[config.mk]
export PLATFORM = ihp-sg13g2
export DESIGN_NAME = pc_branch_sequencer
export DESIGN_NICKNAME = d
export VERILOG_FILES = /design/src/rtl/cpu_pkg.sv /design/src/rtl/sat_counter.sv /design/src/rtl/pc_branch_sequencer.sv
export SDC_FILE = /design/constraint.sdc
export NUM_CORES = 1
export LEC_CHECK = 0
export ABC_AREA = 1
export BUFFER_PORTS_ARGS = -buffer_cell sg13g2_buf_2
export CORE_UTILIZATION = 25
export CTS_CLUSTER_SIZE = 7
export DETAILED_ROUTE_END_ITERATION = 10
export RECOVER_POWER = 50
export SLEW_MARGIN = 20
export SYNTH_ARGS = -nofsm -noshare
export SYNTH_HDL_FRONTEND = slang
export SYNTH_HIERARCHICAL = 1
export SYNTH_SLANG_ARGS = --single-unit
[constraint.sdc]
create_clock -name clk -period 4.2 [get_ports clk]
set_input_delay 0.21 -clock clk [delete_from_list [all_inputs] [get_ports clk]]
set_output_delay 0.21 -clock clk [all_outputs]
set_load 0.03 [all_outputs]
[src/rtl/cpu_pkg.sv]
// cpu_pkg: shared sequencer state encoding, branch instruction ID range and PC width
package cpu_pkg;
  localparam int PC_W        = 32;
  localparam int BR_ID_FIRST = 15;
  localparam int BR_ID_LAST  = 20;
  typedef enum logic [1:0] {IDLE, FETCH, DRAIN, HALTED} seq_state_t;
endpackage

[src/rtl/sat_counter.sv]
// sat_counter: event counter that sticks at all-ones; ports clk, reset, i_inc (count enable), o_cnt (value)
module sat_counter #(
  parameter int CNT_W = 16
) (
  input  logic             clk,
  input  logic             reset,
  input  logic             i_inc,
  output logic [CNT_W-1:0] o_cnt
);
  logic [CNT_W-1:0] r_cnt;
  always_ff @(posedge clk)
    if (reset) r_cnt <= '0;
    else if (i_inc && !(&r_cnt)) r_cnt <= r_cnt + 1'b1;
  assign o_cnt = r_cnt;
endmodule

[src/rtl/pc_branch_sequencer.sv]
// pc_branch_sequencer: PC sequencer; imem req/ack fetch port, if_* valid/ready decode port, branch redirect with flush, halt, branch statistics
module pc_branch_sequencer import cpu_pkg::*; #(
  parameter logic [PC_W-1:0] RESET_PC = 32'h0000_0000,
  parameter logic [PC_W-1:0] PC_STEP  = 32'd1,
  parameter int              CNT_W    = 16
) (
  input  logic             clk,
  input  logic             reset,
  output logic             imem_req,
  output logic [PC_W-1:0]  imem_addr,
  input  logic             imem_ack,
  input  logic [31:0]      imem_data,
  output logic             if_valid,
  output logic [31:0]      if_ir,
  output logic [PC_W-1:0]  if_pc,
  input  logic             id_ready,
  input  logic             br_valid,
  input  logic             br_taken,
  input  logic [PC_W-1:0]  br_target,
  input  logic             halt,
  output logic             flush,
  output logic             halted,
  output logic [CNT_W-1:0] br_count,
  output logic [CNT_W-1:0] taken_count
);
  seq_state_t      r_state;
  logic [PC_W-1:0] r_pc, r_tgt, r_ifpc;
  logic [31:0]     r_ir;
  logic            r_pend, r_halt, r_ifv, r_flush;
  logic            w_taken, w_halt, w_req, w_acc, w_stall;
  assign w_taken = br_valid & br_taken;
  assign w_halt  = r_halt | halt;
  // once a request is visible it stays up until acked; a new one needs a free if_* slot and no halt
  assign w_req   = (r_state == DRAIN) |
                   ((r_state == FETCH) & (r_pend | (!w_halt & (!r_ifv | id_ready))));
  assign w_acc   = w_req & imem_ack;
  assign w_stall = w_req & !imem_ack;
  always_ff @(posedge clk) begin
    if (reset) begin
      r_state <= IDLE;
      r_pc    <= RESET_PC;
      r_tgt   <= RESET_PC;
      r_ir    <= '0;
      r_ifpc  <= '0;
      r_ifv   <= 1'b0;
      r_pend  <= 1'b0;
      r_halt  <= 1'b0;
      r_flush <= 1'b0;
    end else begin
      r_flush <= w_taken;
      r_halt  <= w_halt;
      r_pend  <= w_stall;
      if (r_ifv && id_ready) r_ifv <= 1'b0;
      if (w_taken) begin
        r_ifv <= 1'b0;
        // an unacked request must finish at its original address; park the target until then
        if (w_stall) begin
          r_tgt   <= br_target;
          r_state <= DRAIN;
        end else begin
          r_pc    <= br_target;
          r_state <= (r_state == HALTED || (w_halt && r_state != IDLE)) ? HALTED : FETCH;
        end
      end else begin
        case (r_state)
          IDLE: r_state <= FETCH;
          FETCH: begin
            if (w_acc) begin
              r_ir   <= imem_data;
              r_ifpc <= r_pc;
              r_ifv  <= 1'b1;
              r_pc   <= r_pc + PC_STEP;
            end
            if (w_halt && !w_stall) r_state <= HALTED;
          end
          DRAIN: if (imem_ack) begin
            r_pc    <= r_tgt;
            r_state <= w_halt ? HALTED : FETCH;
          end
          default: ;
        endcase
      end
    end
  end
  assign imem_req  = w_req;
  assign imem_addr = r_pc;
  assign if_valid  = r_ifv;
  assign if_ir     = r_ir;
  assign if_pc     = r_ifpc;
  assign flush     = r_flush;
  assign halted    = (r_state == HALTED);
  sat_counter #(.CNT_W(CNT_W)) u_br_cnt (
    .clk(clk), .reset(reset), .i_inc(br_valid), .o_cnt(br_count)
  );
  sat_counter #(.CNT_W(CNT_W)) u_taken_cnt (
    .clk(clk), .reset(reset), .i_inc(w_taken), .o_cnt(taken_count)
  );
endmodule
======== After elaboration in Yosys (flattened, before gate mapping) ========
Index checks and enable logic that the tools add are counted.
W data, S select, Z words.
word-level totals
  bits in registers ....................... 166
  input bits .............................. 71
cells by class
  $add $sub $neg .......................... 3
  equality and inequality tests ........... 7
  multiplexer cells ....................... 15
  bitwise operators ....................... 10
  reduce and logical (&&, ||, !) cells .... 23
operator list
  operator                 count
  $mux W32                 4
  $pmux W32 S2             1
  $add A16 B1 Y16 const B  2
  $add A32 B1 Y32 const B  1
  $reduce_and A16 Y1       2
  $mux W2                  6
  $logic_not A1 Y1         6
  $ne A3 B2 Y1 const B     2
  $pmux W2 S3              1
  $reduce_and A3 Y1        2
  $and A1 B1 Y1            5
  $logic_and A1 B1 Y1      5
  $eq A2 B2 Y1 const B     2
  $or A1 B1 Y1             4
  $reduce_and A4 Y1        1
  $reduce_bool A4 Y1       1
  $mux W1                  3
  $ne A3 B1 Y1 const B     1
  $reduce_bool A3 Y1       1
  $eq A2 B1 Y1 const B     1
  $logic_not A2 Y1         1
  $ne A2 B2 Y1 const B     1
  $reduce_and A2 Y1        1
  $reduce_bool A2 Y1       1
  other kinds (3)          3

======== Logic depth before layout (Yosys ltp) ========
  word-level depth ........................ 12
  gate-level depth with buffers ........... 18
  gate-level depth less buffers ........... 18

======== Hierarchy ========
Netlist, hierarchy kept.
modules (own cells, without submodules)
  module               instances  cells an instance  area each (um2)
  pc_branch_sequencer  1          798                12174.5
  sat_counter          2          111                1669.2

======== Least setup slack after synthesis ========
No wires, ideal clock.
  path type ............................... register to register
  start point ............................. register r_pc[1], in the netlist imem_addr[1]
  end point ............................... register r_pc[31], in the netlist imem_addr[31]
  setup time .............................. 0.121 ns
  arrival ................................. 2.429 ns
  data required time ...................... 4.079 ns
  path slack .............................. 1.650 ns
  stages on the path, launching flop included .. 19
  cell sequence ........................... dfrbpq_1 -> nand2_2 -> nor3_2 -> nand4_1 -> nor3_2 -> nand4_1 -> nor3_2 -> nand4_1 -> nor3_2 -> nand4_1 -> nor3_2 -> nand3_1 -> nor3_2 -> nand2_2 -> nand2_1 -> nand3_1 -> nand2_1 -> nand2_2 -> a21oi_2
on the way
  cells in the longest elaborated chain, start to end .. 4
ends and longest elaborated chain
  item                    RTL line                   source
  start, declared         pc_branch_sequencer.sv:27  logic [PC_W-1:0] r_pc, r_tgt, r_ifpc;
  start signal, assigned  pc_branch_sequencer.sv:61  r_pc <= br_target;
  start signal, assigned  pc_branch_sequencer.sv:72  r_pc <= r_pc + PC_STEP;
  start signal, assigned  pc_branch_sequencer.sv:77  r_pc <= r_tgt;
  $add A32 B1 Y32         pc_branch_sequencer.sv:72
  $mux W32                pc_branch_sequencer.sv:68  if (w_acc) begin
  $pmux W32 S2            pc_branch_sequencer.sv:65  case (r_state)
  $mux W32                pc_branch_sequencer.sv:54  if (w_taken) begin
Every way passes these cells. The select of a mux whose other input is x is not followed.
A chain may end at the register's enable or synchronous reset.

======== Final worst setup path ========
Ends and elaborated chain as after synthesis.

==> impl_results.md <==
* Logic gate share of total power at 0.095
* Fin. max-slew vios at 0
* Tightest Pin Transition at 0.307 ns
* Xor/xnor cell area share of the yosys netlist at 0.0112
* Peak Freq at 323 MHz
* CTS tree: done
* Net Sw Power at 903 µW
* Max stage delay on crit path at 0.29 ns
* P_leak at 2650 nW
* Commonest cells after routing, fill and taps aside: buf_1, a21oi_1, dfrbpq_1, tiehi, inv_1
* Post-CTS sizing at 0
* Nets@finish at 1532
* Power, Total at 4.42 mW
* Failing checks: fanout limit
* Placer's final routability congestion estimate at 0.517
* Max Cap Viol at 0
* Max-fanout violation count at 1
* WL per Instance at 26.2 µm
* Clock group share of total power at 0.384
* Detailed-placement wirelength estimate at 31.1 mm
* Worst path slowest cell: nand4_1
* Post-synthesis sequential area ratio at 0.524
* Design internal power at 3.51 mW
* I/O Pins at 203
* Mux contribution to synthesized area at 0
* Vias in the first global route at 8050
* Synth area leader: dfrbpq_1
* YS warnings at 5
* Post-CTS Hold Buffers at 2
* CTS clk-pin slew, worst paths at 0.03 ns
* Setup Viol. Count Final at 0
* Area contributors post-synth: dfrbpq_1, a21oi_1, o21ai_1
* Worst hold path class: input pin to register
* Area growth, synth to finish at 27.5%
* DR vias at 7912
* Reg2Reg Launch Point: imem_addr[1]$_SDFFE_PP0P_
* Post-Syn Area at 15500 µm²
* Starting density of the core at 0.254
* Fillers at 4134
* CP Class: register to register
* Worst Slack Setup Final at 1.10 ns
* Design area at 19800 µm²
* Core ar. at 61100 µm²
* Chip height at 284 µm
* Clock Tree Root: buf_8
* Post-synthesis simple-gate area fraction at 0.137
* Syn_area_per_cell at 15.2 µm²
* ANT cells at 0
* RSZ-0062 raised after global routing: false
* Clk_skew at 0.00707 ns
* Post-DP Area at 18400 µm²
* Vias per cell at 5.40
* PwrDens at 224 nW/µm²
* WP data arrival at 3.35 ns
* Drt pass-1 iters at 4
* Critical path, cell by cell: nand2_2, nor3_2, nand4_1, nor3_2, nand4_1, nor3_2, nand4_1, nor3_2, nand4_1, nor3_2, nand3_1, nor3_2, nand2_2, nand2_1, nand3_1, nand2_1, nand2_2, a21oi_2
* Initial antenna violation count at 0
* Net Sw Frac at 0.204
* Worst Path Max Fanout at 6
* Seq pwr share at 0.521
* Status: complete, but fails checks
* Main combinational cell family by area after synthesis: compound AO/OA/AOI/OAI gates
* Distinct cell type count after synthesis at 27
* # rows at 65
* TNS Setup at 0 ns
* Clock Latency Late Sink at 0.38 ns
* Post-route DRC violation count at 0
* CP Launch Type: register
* Worst EP required at 4.45 ns
* Worst vdd ir at 2070 µV
* Die Area at 80700 µm²
* Largest net degree at the start of global routing at 17
* Place WS at 1.10 ns
* Cell family contributing the most delay on the critical path: simple AND/OR/NAND/NOR gates
* Final Routed Wirelength at 38.4 mm
* Complex-gate fraction of the synthesized area at 0.220
* Ys flop type: dfrbpq_1
* First-pass GRT wire length at 57.1 mm
* CP bufs+invs at 0
* Period utilisation layout at 0.738
* Most common cell after layout, fill and taps aside: buf_1
* Layout cell share with drive strength beyond 1 at 0.102
* Core Util, Final at 0.324
* H-tree depth at 5
* Well Taps at 0
* I/O Buffers at 202
* CTS Buf Count at 49
* Crit. End Element: register
* Area taken by multi-input logic gates at 5710 µm²
* Most frequent CP cell: nor3_2
* WL Metal4 at 790 µm
* Die X at 284 µm
* Postcts setup bufs at 0
* Synth Register Bits at 166
* 1st-iter DRT viols at 369
* Minimum clock period at 3.10 ns
* Synth Instances at 1020
* Post-route antenna net violation count at 0
* Slew headroom at 0.878
* Yosys top cell area share at 0.524
* Seq. cell area at 8130 µm²
* WL Metal2 at 19.2 mm
* Remaining Overflow, GRT at 0
* Hold Path Origin: imem_data[18]
* Metal3 wire length at 18.4 mm
* Total GRT Usage at 0.0621
* Critical path origin: imem_addr[1]$_SDFFE_PP0P_
* Hold Vio Cnt, Final at 0
* Clock Path Buffers at 3
* Clock sink count at 166
## Yosys cell counts (4+ instances only)
cell type / n
a21oi_1: 191
dfrbpq_1: 166
inv_1: 157
o21ai_1: 137
nand2_1: 90
buf_1: 50
nand3_1: 46
nor2_1: 40
a21o_1: 19
nand2b_1: 17
nor3_1: 12
nor3_2: 12
xnor2_1: 12
inv_2: 9
a221oi_1: 8
buf_8: 8
nand2_2: 7
nand4_1: 7
nor2b_1: 7
buf_4: 6
nand3b_1: 4
## cell type report
class | count | share of cell area
sequential | 166 | 0.411
multi-input combinational | 619 | 0.289
timing repair buffer | 293 | 0.115
clock buffer | 49 | 0.0761
tie | 166 | 0.0609
inverter | 166 | 0.0465
clock inverter | 6 | 0.00165
## metal layers
layer	share of wire	vias to the layer above	global-route usage
Metal1	-	4210	-
Metal3	0.48	117	0.107
Metal5	0	-	0
Metal2	0.50	3585	0.144
Metal4	0.021	0	0.000266
## path summary, 6_finish.rpt
path	endpoint	slack (ns)	depth (start not counted)
worst max-delay path	imem_addr[31]$_SDFFE_PP0P_	1.10	18
worst min-delay path	if_ir[18]$_SDFFE_PP0P_	0.04	3
worst max register to register	imem_addr[31]$_SDFFE_PP0P_	1.10	18
worst min register to register	if_ir[7]$_SDFFE_PP0P_	0.28	2
## worst min-delay path: cells and delay by family
kind            cells  cell delay (ns)
compound gates      2             0.12
buf+inv             1             0.06
## kinds of logic (layout without fill, tap and decap cells)
family	count (synthesis)	in the layout
other	3	166
flip-flops	166	166
AND/OR/NAND/NOR	246	246
AO/OA/AOI/OAI	361	361
XOR/XNOR	12	12
buffers and inverters	232	514
## power groups by stage
stage	clock network [mW]	registers, mW	logic, mW
2_1_floorplan	0	2.37	0.218
3_3_place_gp	0	2.32	0.434
3_5_place_dp	0	2.32	0.433
4_1_cts	1.72	2.30	0.437
5_1_grt	1.80	2.31	0.467
6_report	1.70	2.30	0.421
## state kept, by name, summed over array words and instances (netlist names)
name	cells
r_halt	1
r_pend	1
imem_addr	32
u_br_cnt/o_cnt	16
u_taken_cnt/o_cnt	16
if_valid	1
if_pc	32
if_ir	32
flush	1
r_state	2
r_tgt	32
## metrics by stage
| stage | hold WS [ns] | instances |
|---|---|---|
| 2_1_floorplan | 0.266 | 1183 |
| 3_3_place_gp | 0.275 | 1408 |
| 4_1_cts | 0.00825 | 1465 |
| 5_1_grt | 0.00337 | 1465 |
| 3_5_place_dp | 0.278 | 1408 |
| 6_report | 0.0434 | 1465 |
(Power assumes the default switching activity.)
